[config.mk]
export PLATFORM = ihp-sg13g2
export DESIGN_NAME = sn_to_bn
export DESIGN_NICKNAME = d
export VERILOG_FILES = /design/src/rtl/sn_to_bn.sv
export SDC_FILE = /design/constraint.sdc
export NUM_CORES = 1
export LEC_CHECK = 0
export BUFFER_PORTS_ARGS = -buffer_cell sg13g2_buf_2
export CORE_AREA = 18 18 81 84
export CTS_CLUSTER_DIAMETER = 30
export CTS_CLUSTER_SIZE = 6
export DETAILED_ROUTE_END_ITERATION = 10
export DIE_AREA = 0 0 99 102
export PLACE_DENSITY = 0.75
export SYNTH_ARGS = -nofsm -noshare
export SYNTH_HDL_FRONTEND = slang
export SYNTH_SLANG_ARGS = --single-unit
[constraint.sdc]
create_clock -name i_clk_stb -period 1.5 [get_ports i_clk_stb]
set_input_delay 0.3 -clock i_clk_stb [delete_from_list [all_inputs] [get_ports i_clk_stb]]
set_output_delay 0.3 -clock i_clk_stb [all_outputs]
set_load 0.02 [all_outputs]
[src/rtl/sn_to_bn.sv]
// Stochastic-to-binary converter: counts the ones in a fixed-length serial
// bitstream and emits a truncated, saturated binary value with a valid strobe.
module sn_to_bn #(
  parameter int BN_W     = 4,
  parameter int LEN_LOG2 = 4
) (
  input  logic                i_clk_stb,
  input  logic                i_rst_n_stb,
  input  logic                i_start_stb,
  input  logic                i_stop_stb,
  input  logic                i_sn_bit,
  input  logic                i_sn_valid,
  output logic [BN_W-1:0]     o_x_bn,
  output logic [LEN_LOG2:0]   o_ones_stb,
  output logic                o_valid_stb,
  output logic                o_busy_stb
);

  generate
    if (LEN_LOG2 < BN_W) begin : g_bad_params
      $error("sn_to_bn: LEN_LOG2 must be >= BN_W");
    end
  endgenerate

  localparam int SHIFT = (LEN_LOG2 >= BN_W) ? (LEN_LOG2 - BN_W) : 0;
  localparam logic [BN_W-1:0]   X_MAX  = '1;
  localparam logic [LEN_LOG2:0] X_MAX_W = (LEN_LOG2+1)'((1 << BN_W) - 1);

  typedef enum logic [1:0] {IDLE, ACC, DONE} state_t;

  state_t                state_reg, state_next;
  logic [LEN_LOG2-1:0]   len_cnt_reg, len_cnt_next;
  logic [LEN_LOG2:0]     ones_cnt_reg, ones_cnt_next;
  logic [BN_W-1:0]       x_bn_reg, x_bn_next;
  logic [LEN_LOG2:0]     ones_out_reg, ones_out_next;
  logic [LEN_LOG2:0]     ones_final;
  logic [LEN_LOG2:0]     ones_scaled;
  logic [BN_W-1:0]       x_final;
  logic                  last_bit;

  // The completing bit is folded in combinationally so the result latches on its edge.
  assign ones_final  = ones_cnt_reg + {{LEN_LOG2{1'b0}}, i_sn_bit};
  assign ones_scaled = ones_final >> SHIFT;
  assign x_final     = (ones_scaled > X_MAX_W) ? X_MAX : ones_scaled[BN_W-1:0];
  assign last_bit    = &len_cnt_reg;

  always_ff @(posedge i_clk_stb or negedge i_rst_n_stb) begin
    if (!i_rst_n_stb) begin
      state_reg    <= IDLE;
      len_cnt_reg  <= '0;
      ones_cnt_reg <= '0;
      x_bn_reg     <= '0;
      ones_out_reg <= '0;
    end else begin
      state_reg    <= state_next;
      len_cnt_reg  <= len_cnt_next;
      ones_cnt_reg <= ones_cnt_next;
      x_bn_reg     <= x_bn_next;
      ones_out_reg <= ones_out_next;
    end
  end

  always_comb begin
    state_next    = state_reg;
    len_cnt_next  = '0;
    ones_cnt_next = '0;
    x_bn_next     = x_bn_reg;
    ones_out_next = ones_out_reg;
    case (state_reg)
      IDLE: begin
        if (i_start_stb && !i_stop_stb) state_next = ACC;
      end
      ACC: begin
        // Stop beats start, and both beat the completing bit.
        if (i_stop_stb) begin
          state_next = IDLE;
        end else if (i_start_stb) begin
          state_next = ACC;
        end else if (i_sn_valid && last_bit) begin
          state_next    = DONE;
          x_bn_next     = x_final;
          ones_out_next = ones_final;
        end else if (i_sn_valid) begin
          len_cnt_next  = len_cnt_reg + LEN_LOG2'(1);
          ones_cnt_next = ones_final;
        end else begin
          len_cnt_next  = len_cnt_reg;
          ones_cnt_next = ones_cnt_reg;
        end
      end
      DONE: begin
        state_next = (i_start_stb && !i_stop_stb) ? ACC : IDLE;
      end
      default: state_next = IDLE;
    endcase
  end

  assign o_x_bn      = x_bn_reg;
  assign o_ones_stb  = ones_out_reg;
  assign o_valid_stb = (state_reg == DONE);
  assign o_busy_stb  = (state_reg == ACC);

endmodule

[ihp-sg13g2_excerpts/config.mk]
# From ihp-sg13g2/config.mk (excerpt)
# A value set with ?= is a default, which the design's own settings replace.
export DONT_USE_CELLS += \
sg13g2_lgcp_1 \
sg13g2_sighold \
sg13g2_slgcp_1 \
sg13g2_dfrbp_2
export CORE_MARGIN ?= 17.5
export PLACE_DENSITY ?= 0.65
export MIN_ROUTING_LAYER    ?= Metal2
export MAX_ROUTING_LAYER    ?= Metal5
[ihp-sg13g2_excerpts/tech.lef]
# From ihp-sg13g2/lef/sg13g2_tech.lef (excerpt)
LAYER Metal2
  TYPE ROUTING ;
  DIRECTION VERTICAL ;
  PITCH 0.48 ;
  WIDTH 0.20 ;
END Metal2
LAYER Metal3
  TYPE ROUTING ;
  DIRECTION HORIZONTAL ;
  PITCH 0.42 ;
  WIDTH 0.20 ;
END Metal3
LAYER Metal4
  TYPE ROUTING ;
  DIRECTION VERTICAL ;
  PITCH 0.48 ;
  WIDTH 0.20 ;
END Metal4
LAYER Metal5
  TYPE ROUTING ;
  DIRECTION HORIZONTAL ;
  PITCH 0.42 ;
  WIDTH 0.20 ;
END Metal5
# From ihp-sg13g2/lef/sg13g2_stdcell.lef (excerpt)
SITE CoreSite
  CLASS CORE ;
  SIZE 0.48 BY 3.78 ;
END CoreSite
[ihp-sg13g2_excerpts/setRC.tcl]
# From ihp-sg13g2/setRC.tcl (excerpt)
# Resistance in kohm and capacitance in pF, per um of wire. Final timing uses extracted values instead.
set_layer_rc -layer Metal2 -resistance 2.53519E-03 -capacitance 1.69121E-04
set_layer_rc -layer Metal3 -resistance 1.54329E-03 -capacitance 1.82832E-04
set_layer_rc -layer Metal4 -resistance 6.31424E-04 -capacitance 1.66454E-04
set_layer_rc -layer Metal5 -resistance 6.84051E-04 -capacitance 8.57431E-05
set_wire_rc -signal -resistance 2.07259E-03 -capacitance 1.73072E-04
set_wire_rc -clock -resistance 2.48603E-03 -capacitance 1.44812E-04
[ihp-sg13g2_excerpts/cells.lib]
/* An excerpt, not the whole library; the values are those that the flow read. Cells: for some kinds
   of gate, the type with the most total area after synthesis of the first run. It also covers part
   of the worst setup path after layout of the first run. Delay tables are given for some arcs of
   that path. Of an arc's conditions, only those that set its delay on the path are kept. Further
   tables are examples, with their first few index points only. Everything else is left out. */
/* ihp-sg13g2/lib/sg13g2_stdcell_typ_1p20V_25C.lib */
library (sg13g2_stdcell_typ_1p20V_25C) {
  delay_model : table_lookup;
  capacitive_load_unit (1,pf);
  leakage_power_unit : "1pW";
  time_unit : "1ns";
  voltage_unit : "1V";
  nom_temperature : 25;
  nom_voltage : 1.2;
  operating_conditions (sg13g2_stdcell_typ_1p20V_25C) {
    process : 1;
    temperature : 25;
    voltage : 1.2;
  }
  power_lut_template (POWER_7x7ds1) {
    variable_1 : input_transition_time;
    variable_2 : total_output_net_capacitance;
  }
  lu_table_template (TIMING_DELAY_7x7ds1) {
    variable_1 : input_net_transition;
    variable_2 : total_output_net_capacitance;
  }
  power_lut_template (passive_POWER_7x1ds1) {
    variable_1 : input_transition_time;
  }
  cell (sg13g2_a21oi_1) {
    area : 9.072;
    cell_leakage_power : 114.477;
    pin (Y) {
      direction : "output";
      function : "!((A1*A2)+B1)";
      internal_power () {
        related_pin : "B1";
        rise_power (POWER_7x7ds1) {
          index_1 ("0.0186, 0.0966, 0.174");
          index_2 ("0.001, 0.0234");
          values ( \
            "0.00220478, 0.00264468", \
            "0.00214634, 0.00240001", \
            "0.00229774, 0.00232475" \
          );
        }
      }
    }
    pin (A1) {
      direction : "input";
      capacitance : 0.00301392;
    }
    pin (A2) {
      direction : "input";
      capacitance : 0.00304949;
    }
    pin (B1) {
      direction : "input";
      capacitance : 0.00287829;
    }
  }
  cell (sg13g2_a22oi_1) {
    area : 10.8486;
    pin (Y) {
      direction : "output";
      function : "!((A1*A2)+(B1*B2))";
      timing () {
        related_pin : "A2";
        timing_sense : negative_unate;
        timing_type : combinational;
        when : "(A1 * B1)";
        cell_rise (TIMING_DELAY_7x7ds1) {
          index_1 ("0.0186, 0.0966, 0.174, 0.3294, 0.6408, 1.263, 2.5074");
          index_2 ("0.001, 0.0234, 0.039, 0.0648, 0.108, 0.18, 0.3");
          values ( \
            "0.0613914, 0.19217, 0.281642, 0.430346, 0.678371, 1.09188, 1.78201", \
            "0.0914372, 0.225951, 0.315976, 0.46448, 0.713476, 1.12657, 1.81727", \
            "0.110246, 0.254308, 0.345001, 0.493732, 0.742196, 1.15669, 1.84546", \
            "0.135567, 0.304329, 0.400462, 0.552075, 0.801306, 1.21529, 1.90483", \
            "0.166234, 0.383976, 0.495571, 0.660718, 0.918833, 1.33579, 2.02576", \
            "0.19977, 0.497113, 0.636707, 0.833165, 1.12242, 1.56313, 2.26241", \
            "0.24372, 0.647254, 0.836079, 1.09066, 1.4424, 1.95054, 2.70573" \
          );
        }
      }
    }
    pin (A1) {
      direction : "input";
      capacitance : 0.00310361;
    }
    pin (A2) {
      direction : "input";
      capacitance : 0.00309569;
    }
    pin (B1) {
      direction : "input";
      capacitance : 0.00303787;
    }
    pin (B2) {
      direction : "input";
      capacitance : 0.00301539;
    }
  }
  cell (sg13g2_and4_1) {
    area : 14.5152;
    pin (X) {
      direction : "output";
      function : "(A*B*C*D)";
      timing () {
        related_pin : "C";
        timing_sense : positive_unate;
        timing_type : combinational;
        cell_rise (TIMING_DELAY_7x7ds1) {
          index_1 ("0.0186, 0.0966, 0.174, 0.3294, 0.6408, 1.263, 2.5074");
          index_2 ("0.001, 0.0234, 0.039, 0.0648, 0.108, 0.18, 0.3");
          values ( \
            "0.135677, 0.218892, 0.264012, 0.336482, 0.456441, 0.65585, 0.988265", \
            "0.163985, 0.247489, 0.292928, 0.36531, 0.48539, 0.684994, 1.01794", \
            "0.185561, 0.270213, 0.315775, 0.388469, 0.508559, 0.708161, 1.04128", \
            "0.219531, 0.307341, 0.353256, 0.42628, 0.546785, 0.74646, 1.07889", \
            "0.270197, 0.363509, 0.410133, 0.483019, 0.603446, 0.803371, 1.13614", \
            "0.337828, 0.445484, 0.495133, 0.56716, 0.688023, 0.887675, 1.21953", \
            "0.431613, 0.562597, 0.6174, 0.694354, 0.817206, 1.01706, 1.35046" \
          );
        }
      }
    }
    pin (A) {
      direction : "input";
      capacitance : 0.00236977;
    }
    pin (B) {
      direction : "input";
      capacitance : 0.00249579;
    }
    pin (C) {
      direction : "input";
      capacitance : 0.00249119;
    }
    pin (D) {
      direction : "input";
      capacitance : 0.00249915;
    }
  }
  cell (sg13g2_dfrbpq_1) {
    area : 48.9888;
    cell_leakage_power : 510.516;
    pin (Q) {
      direction : "output";
      function : "IQ";
    }
    pin (CLK) {
      direction : "input";
      capacitance : 0.00276968;
      internal_power () {
        rise_power (passive_POWER_7x1ds1) {
          index_1 ("0.0186, 0.0966, 0.174");
          values ( \
            "0.0110468, 0.0106605, 0.0106869" \
          );
        }
      }
    }
    pin (D) {
      direction : "input";
      capacitance : 0.00141962;
    }
    pin (RESET_B) {
      direction : "input";
      capacitance : 0.00508666;
    }
    ff (IQ,IQN) {
      clear : "RESET_B'";
      clocked_on : "CLK";
      next_state : "D";
    }
  }
  cell (sg13g2_nor2_1) {
    area : 7.2576;
    cell_leakage_power : 82.9235;
    pin (Y) {
      direction : "output";
      function : "!(A+B)";
    }
    pin (A) {
      direction : "input";
      capacitance : 0.00304068;
    }
    pin (B) {
      direction : "input";
      capacitance : 0.00291906;
    }
  }
  cell (sg13g2_xnor2_1) {
    area : 14.5152;
    cell_leakage_power : 194.767;
    pin (Y) {
      direction : "output";
      function : "!(A^B)";
    }
    pin (A) {
      direction : "input";
      capacitance : 0.00562179;
    }
    pin (B) {
      direction : "input";
      capacitance : 0.00508831;
    }
  }
}
Word level (Yosys, flattened, before mapping)
Cells that the tools add are included.
Operators by class
  $add $sub $neg: 2
  order comparisons: 1
  eq/ne operators: 5
  multiplexer cells: 17
  bitwise gates (word level): 2
  reduce and logical (&&, ||, !) cells: 7
Operators with widths (count)
  $mux 5: 5
  $mux 4: 6
  $mux 2: 4
  $reduce_and 4->1: 2
  $pmux 2 s3: 1
  $add 5x1->5: 1
  $gt 5x4->1 const B: 1
  $ne 5x4->1 const B: 1
  $add 4x1->4 const B: 1
  $ne 4x3->1 const B: 1
  $eq 2x1->1 const B: 1
  $eq 2x2->1 const B: 1
  $logic_and 1x1->1: 2
  $logic_not 2->1: 1
  $ne 2x2->1 const B: 1
  $not 1->1: 2
  $reduce_and 2->1: 1
  $logic_not 1->1: 1
  $mux 1: 1
Word-level totals
  register bits after elaboration: 20
  input bits: 6
  output and inout bits: 11
  logic and storage cells: 39

Longest topological paths before layout
Gate-level depths: netlist of the first run.
  depth after elaboration: 6
  depth in mapped cells: 5
  gate-level depth less buffers: 4

Worst setup path after synthesis of the first run
No wires, ideal clock.
  kind: input to register
  start: input port i_sn_valid
  end: register ones_out_reg[4], in the netlist o_ones_stb[4]
  library setup time: 0.131 ns
  arrival time: 0.834 ns
  required time: 1.369 ns
  setup slack: 0.534 ns
  stages on the path: 5
  path buffers: 2
  cells stage by stage: and4_1 > nand4_1 > buf_4 > buf_8 > o21ai_1
On the way
  word-level cells in the longest chain between the ends: 2
Ends and longest elaborated chain
  from (decl): line 12  | input logic i_sn_valid,
  $logic_and 1x1->1: line 79  | end else if (i_sn_valid && last_bit) begin
  $reduce_and 4->1 (no line)
  to (signal assigned): line 59  | ones_out_reg <= ones_out_next;
  to (decl): line 35  | logic [LEN_LOG2:0] ones_out_reg, ones_out_next;
No other way between the ends.
A chain may end at the register's enable or synchronous reset.

Final worst setup path of the first run
  start: register len_cnt_reg[0]
  end: register x_bn_reg[2], in the netlist o_x_bn[2]
On the way
  word-level cells in the longest chain between the ends: 3
Ends and longest elaborated chain
  from (decl): line 32  | logic [LEN_LOG2-1:0] len_cnt_reg, len_cnt_next;
  from (signal assigned): line 56  | len_cnt_reg <= len_cnt_next;
  $reduce_and 4->1: line 45  | assign last_bit = &len_cnt_reg;
  $logic_and 1x1->1: line 79
  $reduce_and 4->1 (no line)
  to (signal assigned): line 58  | x_bn_reg <= x_bn_next;
  to (decl): line 34  | logic [BN_W-1:0] x_bn_reg, x_bn_next;
No other way between the ends.

Cells and area after synthesis of the first run, for the excerpt's cell types
Cells by type
  dfrbpq_1: count 20, total area 979.8 µm²
  a21oi_1: count 10, total area 90.7 µm²
  xnor2_1: count 6, total area 87.1 µm²
  nor2_1: count 10, total area 72.6 µm²
  a22oi_1: count 4, total area 43.4 µm²
  and4_1: count 1, total area 14.5 µm²
  other types (15): count 44, total area 399.2 µm²
  total: count 95, total area 1687.2 µm²

Worst setup path after layout of the first run, arc by arc
Loads are pin plus wire capacitance. Wire resistance can move a delay away from a plain table lookup.
Launch
  kind: register to register
  launch clock arrival: 0.1881 ns
Arc by arc
  dfrbpq_1: pins CLK -> Q, transitions rise -> rise, input wire delay 0.0000 ns, slew at the input 0.0518 ns, load capacitance 0.0202 pF, cell delay 0.2283 ns
  and4_1: pins C -> X, transitions rise -> rise, input wire delay 0.0003 ns, slew at the input 0.0895 ns, load capacitance 0.0138 pF, cell delay 0.2090 ns
  nand4_1: pins D -> Y, transitions rise -> fall, input wire delay 0.0002 ns, slew at the input 0.0788 ns, load capacitance 0.0327 pF, cell delay 0.3559 ns
  buf_1: pins A -> X, transitions fall -> fall, input wire delay 0.0005 ns, slew at the input 0.3768 ns, load capacitance 0.0242 pF, cell delay 0.2028 ns
  a22oi_1: pins A2 -> Y, transitions fall -> rise, input wire delay 0.0002 ns, slew at the input 0.0854 ns, load capacitance 0.0031 pF, cell delay 0.0994 ns
At the end point
  arrival time: 1.2847 ns
  required time: 1.5589 ns
  setup slack: 0.2742 ns

==> metrics.md, run 1 <==
| Metric | Value |
|---|---|
| Status | completed |
| Post-layout util | 46.6% |
| Fin area | 1870 sq um |
| Die Wd | 99 um |
| Area after DPL | 1820 sq um |
| Most frequent cells after synthesis | dfrbpq_1 (20), a21oi_1 (10), inv_1 (10), nor2_1 (10) |
| Final Setup Violations | 0 |
| PostCTS Resize Cnt | 0 |
| Routed WL per cell | 22.7 um |
| Max-slew violations | 0 |
| CTS Sinks | 20 |
| Worst skew pair latency | 200 ps |
| Cell Rows | 17 |
| I/O Pins | 17 |
| Tcrit/Tclk final | 81.7% |
| Leakage power | 137 nW |
| Largest net degree at the start of global routing | 9 |
| Register area share after synthesis | 58.1% |
| Vias in the first global route | 747 |
| Tightest Pin Transition | 377 ps |
| TritonCTS Buffers | 5 |
| Slew Limit Headroom | 85.0% |
| Drt initial violations | 20 |
| Unrepaired setup endpoints after global routing | false |
| Max-cap violation count | 0 |
| Via count | 685 |
| Tapcell Cnt | 0 |
| GP Congestion | 0.460 |
| Seq cells post-synth | 20 |
| Final Routed Wirelength | 2680 um |
| Syn Area/Cell | 17.8 sq um |
| CTS H-Tree Depth | 2 |
| Synthesis-to-finish area growth | 10.8% |
| HP Class | input pin to register |
| Share of layout cells above drive strength 1 | 19.5% |
| Critical path arrival | 1280 ps |
| Overflow after GRT | 0 |
| Mapped cell area | 1690 sq um |
| Fill cells | 260 |
| Ant. Diodes | 0 |
| Clk buf depth | 2 |
| Nets@finish | 126 |
| Synthesized net count | 101 |
| Routed Antenna Nets | 0 |
| Post-CTS Hold Buffers | 0 |
| Area leader, netlist | dfrbpq_1 |
| DRC Markers | 0 |
| Post-DP HPWL | 2060 um |
| CP startpoint | len_cnt_reg[0] |
| Pins over their fanout limit | 0 |
| Clk_skew | 11.6 ps |
| Total iterations of the first detailed-routing run | 4 |
| Post-Synthesis Cells | 95 |
| Total track usage | 4.33% |
| WP data required | 1560 ps |
| Via density | 5.81 |
| TritonCTS clock tree | built |
| Initial antenna violation count | 0 |
| Main area contributors after synthesis | dfrbpq_1 (58%), a21oi_1 (5.4%), xnor2_1 (5.2%) |
| F_max | 816 MHz |
| VDD IR-drop max | 2.16 mV |
| Worst-path maximum fanout | 7 |
| Setup Fix Bufs, Post-CTS | 0 |
| Std-Cell Core Area | 4010 sq um |
| Tmin final | 1230 ps |
| Clock root buffer | buf_2 |
| First-pass GRT wire length | 4540 um |
| Final hold vios | 0 |
| Nature of the critical path endpoint | register |
| Die extent in y | 102 um |
| YS warnings | 1 |
| Hold Path Origin | i_start_stb |
| Startpoint Class | register |
| Clk pin slew, worst setup/hold paths | 50 ps |
| Total power | 0.897 mW |
| Crit path kind | register to register |
| Setup TNS | 0 ps |
| R2R Path Start | len_cnt_reg[0] |
| Post-synth top flop | dfrbpq_1 |
| IO buf count | 16 |
| Initial Util | 42.1% |
| Count leader, synth | dfrbpq_1 |
| Die area | 10100 sq um |
| Pwr/cell area | 480 nW/um^2 |
| Post-synth top area share | 58.1% |
| Distinct cells, synth | 21 |
==> power breakdown <==
| part | total [mW] | internal, mW | switching [mW] |
|---|---|---|---|
| combinational | 0.0311 | 0.0127 | 0.0184 |
| sequential | 0.690 | 0.688 | 0.00190 |
| clock | 0.176 | 0.0663 | 0.109 |
| total | 0.897 | 0.767 | 0.130 |
==> cells in the final DEF (no fill, tap or decap) <==
cell and n:
a21oi_1 10, a22oi_1 4, and2_1 1, and4_1 1, buf_1 5, buf_2 21, dfrbpq_1 20, inv_1 10
nand2_1 6, nand2b_1 4, nand3_1 6, nand3b_1 1, nand4_1 2, nor2_1 10, nor2b_1 4, nor2b_2 1
nor3_2 1, o21ai_1 3, xnor2_1 6, xor2_1 2
==> path summary, 6_finish.rpt <==
kind,end,slack (ps),depth (start not counted)
max,o_x_bn[2],270,4
min,state_reg[0],270,3
max reg2reg,o_x_bn[2],270,4
min reg2reg,o_ones_stb[3],290,2
max in group asynchronous,o_ones_stb[1],860,2
min in group asynchronous,ones_cnt_reg[2],340,1
==> layer usage <==
metal / vias to the layer above / GRT usage (%) / wire length (um)
Metal1: 374 / - / -
Metal2: 299 / 11.2 / 1480
Metal3: 12 / 6.58 / 1140
Metal5: - / 0 / 0
Metal4: 0 / 0 / 57
==> critical path, cell delays in order, from the launching register on <==
cell      delay [ps]
dfrbpq_1         230
and4_1           210
nand4_1          360
buf_1            200
a22oi_1          100
==> stage by stage <==
| stage | hold slack, ps | worst slack, ps | std cells |
|---|---|---|---|
| finish | 275 | 274 | 118 |
| global route | 257 | 156 | 118 |
| CTS | 265 | 294 | 118 |
| detailed placement | 283 | 151 | 113 |
| global placement | 272 | 225 | 113 |
| floorplan | 281 | 534 | 95 |
==> logic make-up (layout without fill, tap and decap cells) <==
| logic type | count (synthesis) | in the layout | share of synthesized area (%) |
|---|---|---|---|
| DFF | 20 | 20 | 58.1 |
| buffers and inverters | 13 | 36 | 5.91 |
| xor gates and xnor gates | 8 | 8 | 6.88 |
| AOI/OAI and AO/OA | 17 | 17 | 9.56 |
| and+or+nand+nor | 37 | 37 | 19.6 |
==> cell type report <==
cell class,instances,area (sq um),area share [%]
clock buffers,5,45.4,2.43
inverters,10,54.4,2.91
multi-input cells,62,608,32.5
flip-flops and latches,20,980,52.4
repair buffers,21,181,9.71
(Power assumes the default switching activity.)
==> run 2, diff against run 1 <==
--- a/config.mk
+++ b/config.mk
@@ -11,7 +11,7 @@
 export CTS_CLUSTER_SIZE = 6
 export DETAILED_ROUTE_END_ITERATION = 10
 export DIE_AREA = 0 0 99 102
-export PLACE_DENSITY = 0.75
+export PLACE_DENSITY = 0.78
 export SYNTH_ARGS = -nofsm -noshare
 export SYNTH_HDL_FRONTEND = slang
 export SYNTH_SLANG_ARGS = --single-unit
==> constraint.sdc (replaced) <==
create_clock -name i_clk_stb -period 1 [get_ports i_clk_stb]
set_input_delay 0.2 -clock i_clk_stb [delete_from_list [all_inputs] [get_ports i_clk_stb]]
set_output_delay 0.2 -clock i_clk_stb [all_outputs]
set_load 0.02 [all_outputs]
==> run 2 against run 1 <==
Wire length grew 1.3%. Highest routed layer unchanged. Clock skew shrank 5.6 ps. Critical path depth grew 1. Sequential power is 51% higher. Combinational power increased by 64%. Non-clock buffer count grew 10. Worst setup slack got worse by 190 ps. Sequential share of layout area fell by 2.2 points. Critical path type unchanged. Cell count grew 8.5%. Register-to-register slack got worse by 190 ps.
==> metrics.md, run 2 (same netlist as run 1, synthesis figures left out) <==
| Metric | Value |
|---|---|
| Status | completed |
| Delay-heaviest family, CP | simple AND/OR/NAND/NOR gates |
| WP data required | 1070 ps (-490 ps) |
| Psw | 0.185 mW (+42%) |
| Std-Cell Core Area | 4010 sq um (unchanged) |
| I/O Pins | 17 (unchanged) |
| Non-filler cells, final | 128 (+8.5%) |
| Clk_skew | 6.02 ps (-5.57 ps) |
| Max-cap violation count | 0 (unchanged) |
| Die area | 10100 sq um (unchanged) |
| CP endpoint | ones_cnt_reg[4] |
| First-pass GRT wire length | 4500 um (-0.79%) |
| Slew Limit Headroom | 91.7% (+6.7 points) |
| Routed WL per cell | 21.2 um (-6.6%) |
| CTS Sinks | 20 (unchanged) |
| Pins over their fanout limit | 0 (unchanged) |
| Die Wd | 99 um (unchanged) |
| Metal2 WL | 1490 um (+0.68%) |
| Critical path arrival | 990 ps (-290 ps) |
| TritonCTS Buffers | 5 (unchanged) |
| Total track usage | 4.16% (-0.17 points) |
| Tapcell Cnt | 0 (unchanged) |
| Vias in the first global route | 764 (+2.3%) |
| Wire length on Metal3 | 1180 um (+3.4%) |
| CP startpoint | len_cnt_reg[0] |
| Crit path largest cell delay | 210 ps (-150 ps) |
| Final Routed Wirelength | 2710 um (+1.3%) |
| FF-to-FF path depth | 5 (+1) |
| Worst setup margin | 80.4 ps (-194 ps) |
| Cell Rows | 17 (unchanged) |
| Via count | 740 (+8.0%) |
| CP Cell Sequence | and4_1, buf_1, nand2_1, nand3_1, o21ai_1 |
| Hold slack final | 183 ps (-91.4 ps) |
| Startpoint Class | register |
| Clock root buffer | buf_2 |
| Ant. Diodes | 0 (unchanged) |
| Drt initial violations | 26 (+30%) |
| Initial antenna violation count | 0 (unchanged) |
| Worst-path maximum fanout | 6 (-1) |
| Setup TNS | 0 ps (unchanged) |
| Worst path bufs/invs | 1 (unchanged) |
| Largest net degree at the start of global routing | 9 (unchanged) |
| Worst reg2reg setup slack | 80 ps (-190 ps) |
| Clock power frac | 18.8% (-0.8 points) |
| Final hold vios | 0 (unchanged) |
| CTS H-Tree Depth | 2 (unchanged) |
| Most common library cell in the layout ignoring fill and taps | buf_2 |
| Leakage power | 136 nW (-1.0%) |
| TritonCTS clock tree | built |
| Switching part of the total | 13.8% (-0.66 points) |
| Initial Util | 42.1% (unchanged) |
| Overflow after GRT | 0 (unchanged) |
| Tightest Pin Transition | 209 ps (-168 ps) |
| Area of the multi-input gates | 608 sq um (unchanged) |
| F_max | 1090 MHz (+33%) |
| HP Class | input pin to register |
| Via density | 5.78 (-0.41%) |
| Pwr/cell area | 682 nW/um^2 (+42%) |
| Stages on the worst setup path | 5 (+1) |
| VDD IR-drop max | 3.05 mV (+41%) |
| P_int | 1.15 mW (+50%) |
| Die extent in y | 102 um (unchanged) |
| Tmin final | 920 ps (-306 ps) |
| GP Congestion | 0.476 (+3.6%) |
| Synthesis-to-finish area growth | 16.3% |
| R2R Path Start | len_cnt_reg[0] |
| Commonest non-fill, non-tap cells in the layout | buf_2 (22), dfrbpq_1 (17), buf_1 (12) |
| Post-Place Setup Slack | 32.0 ps (-119 ps) |
| Reg area | 985 sq um (+0.56%) |
| Metal4 WL | 42 um (-26%) |
| Crit-path slowest cell | dfrbpq_2 |
| Nature of the critical path endpoint | register |
| Post-layout util | 49.0% (+2.4 points) |
| Nets@finish | 136 (+7.9%) |
| Placed Cells | 122 (+8.0%) |
| Unrepaired setup endpoints after global routing | false |
| FF-to-FF End | ones_cnt_reg[4] |
| Tcrit/Tclk final | 92.0% (+10 points) |
| Post-DP HPWL | 2130 um (+3.7%) |
| Clk buf depth | 2 (unchanged) |
| Power share of the sequential group | 77.4% (+0.5 points) |
| Comb pwr share | 3.8% (+0.3 points) |
| Routed Antenna Nets | 0 (unchanged) |
| IO buf count | 16 (unchanged) |
| Fill cells | 240 (-7.7%) |
| DRC Markers | 0 (unchanged) |
| Final Setup Violations | 0 (unchanged) |
| Max-slew violations | 0 (unchanged) |
| Clk pin slew, worst setup/hold paths | 50 ps (about the same) |
| Crit path kind | register to register |
| Total iterations of the first detailed-routing run | 2 (-2) |
| Worst skew pair latency | 190 ps (about the same) |
| Share of layout cells above drive strength 1 | 22.7% (+3.2 points) |
## run 2: cell types whose count changed in the layout (fill, tap and decap cells not counted), sizes merged
cell,change
buf,+10
## run 2: final cells by class
cell class	instances	area share, %
repair buffers	31	13.8
multi-input cells	62	31.0
inverters	10	2.77
clock buffers	5	2.31
flip-flops and latches	20	50.2
## run 2: worst reg2reg max path, delay by kind of cell, from the launching register on
family	cells	stage delay, ps
AND/OR/NAND/NOR	3	420
flip-flops	1	210
buffers and inverters	1	90
AO/OA/AOI/OAI	1	70
## run 2: how the worst min path moves through the flow
stage | from | to | slack [ps] | depth (start not counted)
final | i_start_stb | state_reg[0] | 180 | 3
after CTS | i_start_stb | state_reg[0] | 170 | 3
after floorplan | ones_cnt_reg[4] | ones_cnt_reg[4] | 280 | 2
after detailed placement | o_ones_stb[0] | o_ones_stb[0] | 290 | 2
after global routing | i_start_stb | state_reg[0] | 150 | 3
after global placement | o_ones_stb[4] | o_ones_stb[4] | 270 | 2
## run 2: per-layer routing
metal,track usage (%),part of all wire (%)
Metal4,0,1.5
Metal5,0,0
Metal2,10.4,55
Metal3,6.61,44
## run 2: power groups by stage
stage	clock (mW)	sequential (mW)	combinational, mW
2_1_floorplan	0	1.05	0.0212
3_3_place_gp	0	1.05	0.0492
3_5_place_dp	0	1.05	0.0510
4_1_cts	0.270	1.03	0.0509
5_1_grt	0.306	1.03	0.0559
6_report	0.252	1.04	0.0509
## run 2: timing repair
item                       4_1_cts  5_1_grt
resized for setup                0        3
setup endpoints to repair        0       13
setup buffers                    0        1
hold buffers                     0        0
## run 2: per-stage QoR
step | cell area (sq um) | power, mW
after detailed placement | 1910 | 1.10
final | 1960 | 1.34
after CTS | 1950 | 1.36
after global placement | 1910 | 1.10
after global routing | 1960 | 1.39
after floorplan | 1690 | 1.07
==> run 3, diff against run 2 <==
==> config.mk (replaced) <==
export PLATFORM = ihp-sg13g2
export DESIGN_NAME = sn_to_bn
export DESIGN_NICKNAME = d
export VERILOG_FILES = /design/src/rtl/sn_to_bn.sv
export SDC_FILE = /design/constraint.sdc
export NUM_CORES = 1
export LEC_CHECK = 0
export CORE_AREA = 18 18 81 84
export CTS_CLUSTER_DIAMETER = 30
export CTS_CLUSTER_SIZE = 6
export DETAILED_ROUTE_END_ITERATION = 10
export DIE_AREA = 0 0 99 102
export DONT_BUFFER_PORTS = 1
export PLACE_DENSITY = 0.73
export SYNTH_ARGS = -nofsm -noshare
export SYNTH_HDL_FRONTEND = slang
export SYNTH_SLANG_ARGS = --single-unit
==> run 3 against run 2 <==
Count of clock-buffer cells in the layout unchanged. Wire length down 8.8%. Core utilization down 4.8 points. Critical path depth unchanged. Largest cell class unchanged. Worst hold slack worse by 85 ps. Power down 1.2%. Sequential power about the same. Critical path type unchanged.
==> metrics.md, run 3 (same netlist as run 1, synthesis figures left out) <==
| Metric | Value |
|---|---|
| Status | completed |
| TritonCTS clock tree | built |
| Largest net degree at the start of global routing | 21 (+12) |
| TritonCTS Buffers | 5 (unchanged) |
| Max-cap violation count | 0 (unchanged) |
| Post-DP HPWL | 1820 um (-15%) |
| Total track usage | 3.78% (-0.39 points) |
| Die extent in y | 102 um (unchanged) |
| CTS H-Tree Depth | 2 (unchanged) |
| Pwr/cell area | 747 nW/um^2 (+9.5%) |
| Routed Antenna Nets | 0 (unchanged) |
| First-pass GRT wire length | 4130 um (-8.2%) |
| Std-Cell Core Area | 4010 sq um (unchanged) |
| Nature of the critical path endpoint | register |
| Via density | 6.01 (+3.9%) |
| Leakage power | 143 nW (+5.6%) |
| Clk_skew | 8.60 ps (+2.58 ps) |
| Ant. Diodes | 0 (unchanged) |
| Die area | 10100 sq um (unchanged) |
| HP Class | input pin to asynchronous set/reset pin |
| Tightest Pin Transition | 213 ps (+4.19 ps) |
| Cell Rows | 17 (unchanged) |
| Total iterations of the first detailed-routing run | 4 (+2) |
| F_max | 1100 MHz (+1.5%) |
| Clk pin slew, worst setup/hold paths | 60 ps (about the same) |
| IO buf count | 0 (-16) |
| Vias in the first global route | 669 (-12%) |
| Clk buf depth | 2 (unchanged) |
| CTS Sinks | 20 (unchanged) |
| Max-slew violations | 0 (unchanged) |
| FF-to-FF End | o_x_bn[0] |
| Slew Limit Headroom | 91.5% (-0.17 points) |
| Post-CTS Hold Buffers | 0 (unchanged) |
| Fill cells | 261 (+8.8%) |
| Critical path arrival | 970 ps (-20 ps) |
| WP data required | 1070 ps (about the same) |
| Initial antenna violation count | 0 (unchanged) |
| Most common library cell in the layout ignoring fill and taps | dfrbpq_1 |
| Final Setup Violations | 0 (unchanged) |
| Worst skew pair latency | 190 ps (about the same) |
| Final Routed Wirelength | 2470 um (-8.8%) |
| Startpoint Class | register |
| Commonest non-fill, non-tap cells in the layout | dfrbpq_1 (18), nor2_1 (10), a21oi_1 (10), inv_1 (10), buf_2 (7) |
| Tmin final | 906 ps (-13.7 ps) |
| Tcrit/Tclk final | 90.6% (-1.4 points) |
| Worst reg2reg setup slack | 90 ps (about the same) |
| Crit path kind | register to register |
| Via count | 631 (-15%) |
| VDD IR-drop max | 3.72 mV (+22%) |
| Drt initial violations | 29 (+12%) |
| Share of layout cells above drive strength 1 | 13.3% (-9.3 points) |
| Synthesis-to-finish area growth | 4.95% |
| DRC Markers | 0 (unchanged) |
| Overflow after GRT | 0 (unchanged) |
| Die Wd | 99 um (unchanged) |
| GP Congestion | 0.448 (-5.9%) |
| CP endpoint | o_x_bn[0] |
| Final hold vios | 0 (unchanged) |
| CP startpoint | len_cnt_reg[2] |
| Initial Util | 42.1% (unchanged) |
| Tapcell Cnt | 0 (unchanged) |
| R2R Path Start | len_cnt_reg[2] |
| Nets@finish | 113 (-17%) |
| Unrepaired setup endpoints after global routing | false |
| Total power | 1.32 mW (-1.2%) |
| Clock root buffer | buf_2 |
| Reg area | 983 sq um (-0.18%) |
| I/O Pins | 17 (unchanged) |
| FF-to-FF path depth | 5 (unchanged) |
| Routed WL per cell | 23.5 um (+11%) |
| Hold slack final | 97.9 ps (-85.4 ps) |
| Setup TNS | 0 ps (unchanged) |
| Area of the multi-input gates | 611 sq um (+0.60%) |
| Pins over their fanout limit | 0 (unchanged) |
| Worst-path maximum fanout | 8 (+2) |
==> run 3: cell count changes in the layout (fill, tap and decap cells not counted) <==
cell / before / now
buf_1: 12 / 4
buf_2: 22 / 7
dfrbpq_1: 17 / 18
dfrbpq_2: 3 / 2
nand2_1: 6 / 5
nand2_2: 0 / 1
==> run 3: report_power, final <==
group          internal (mW)  total, mW  switching (mW)
clock network         0.0996      0.263           0.164
logic                 0.0124     0.0235          0.0111
registers               1.03       1.04         0.00207
total                   1.15       1.32           0.177
==> run 3: metrics by stage <==
stage / utilization (%) / instance area (sq um) / instances / worst slack (ps)
after floorplan: - / 1690 / 95 / 103
after global placement: 42.3 / 1690 / 98 / 36.4
after detailed placement: 42.3 / 1690 / 98 / 23.4
after CTS: 43.4 / 1740 / 103 / 9.04
after global routing: 44.2 / 1770 / 105 / 7.16
final: 44.2 / 1770 / 105 / 94.1
==> run 3: area by class of cell <==
class,instances,share of cell area [%]
Timing Repair Buffer,8,4.30
Inverter,10,3.07
Multi-Input combinational cell,62,34.5
Sequential cell,20,55.5
Clock buffer,5,2.56
==> run 3: critical path, stage by stage, from the launching register on <==
cell      delay, ps
dfrbpq_1        200
and4_1          170
nand4_1         100
buf_4           120
nor3_2          110
a22oi_1          70
==> run 3: worst min path at each step <==
stage	from	endpoint	cells after the start
after global routing	i_rst_n_stb	ones_cnt_reg[3]	0
after CTS	i_start_stb	state_reg[0]	2
after detailed placement	ones_cnt_reg[4]	ones_cnt_reg[4]	2
after floorplan	ones_cnt_reg[4]	ones_cnt_reg[4]	2
final	i_rst_n_stb	len_cnt_reg[1]	0
after global placement	ones_cnt_reg[4]	ones_cnt_reg[4]	2
==> run 3: repair_timing <==
| item | 4_1_cts | 5_1_grt |
|---|---|---|
| setup endpoints to repair | 0 | 12 |
| setup buffers | 0 | 2 |
| resized for setup | 0 | 5 |
==> run 3: metal layers <==
metal	wire length (um)	up-vias	GRT usage [%]
Metal5	0	-	0
Metal1	-	348	-
Metal3	1030	8	5.91
Metal4	40	0	0
Metal2	1410	275	9.54
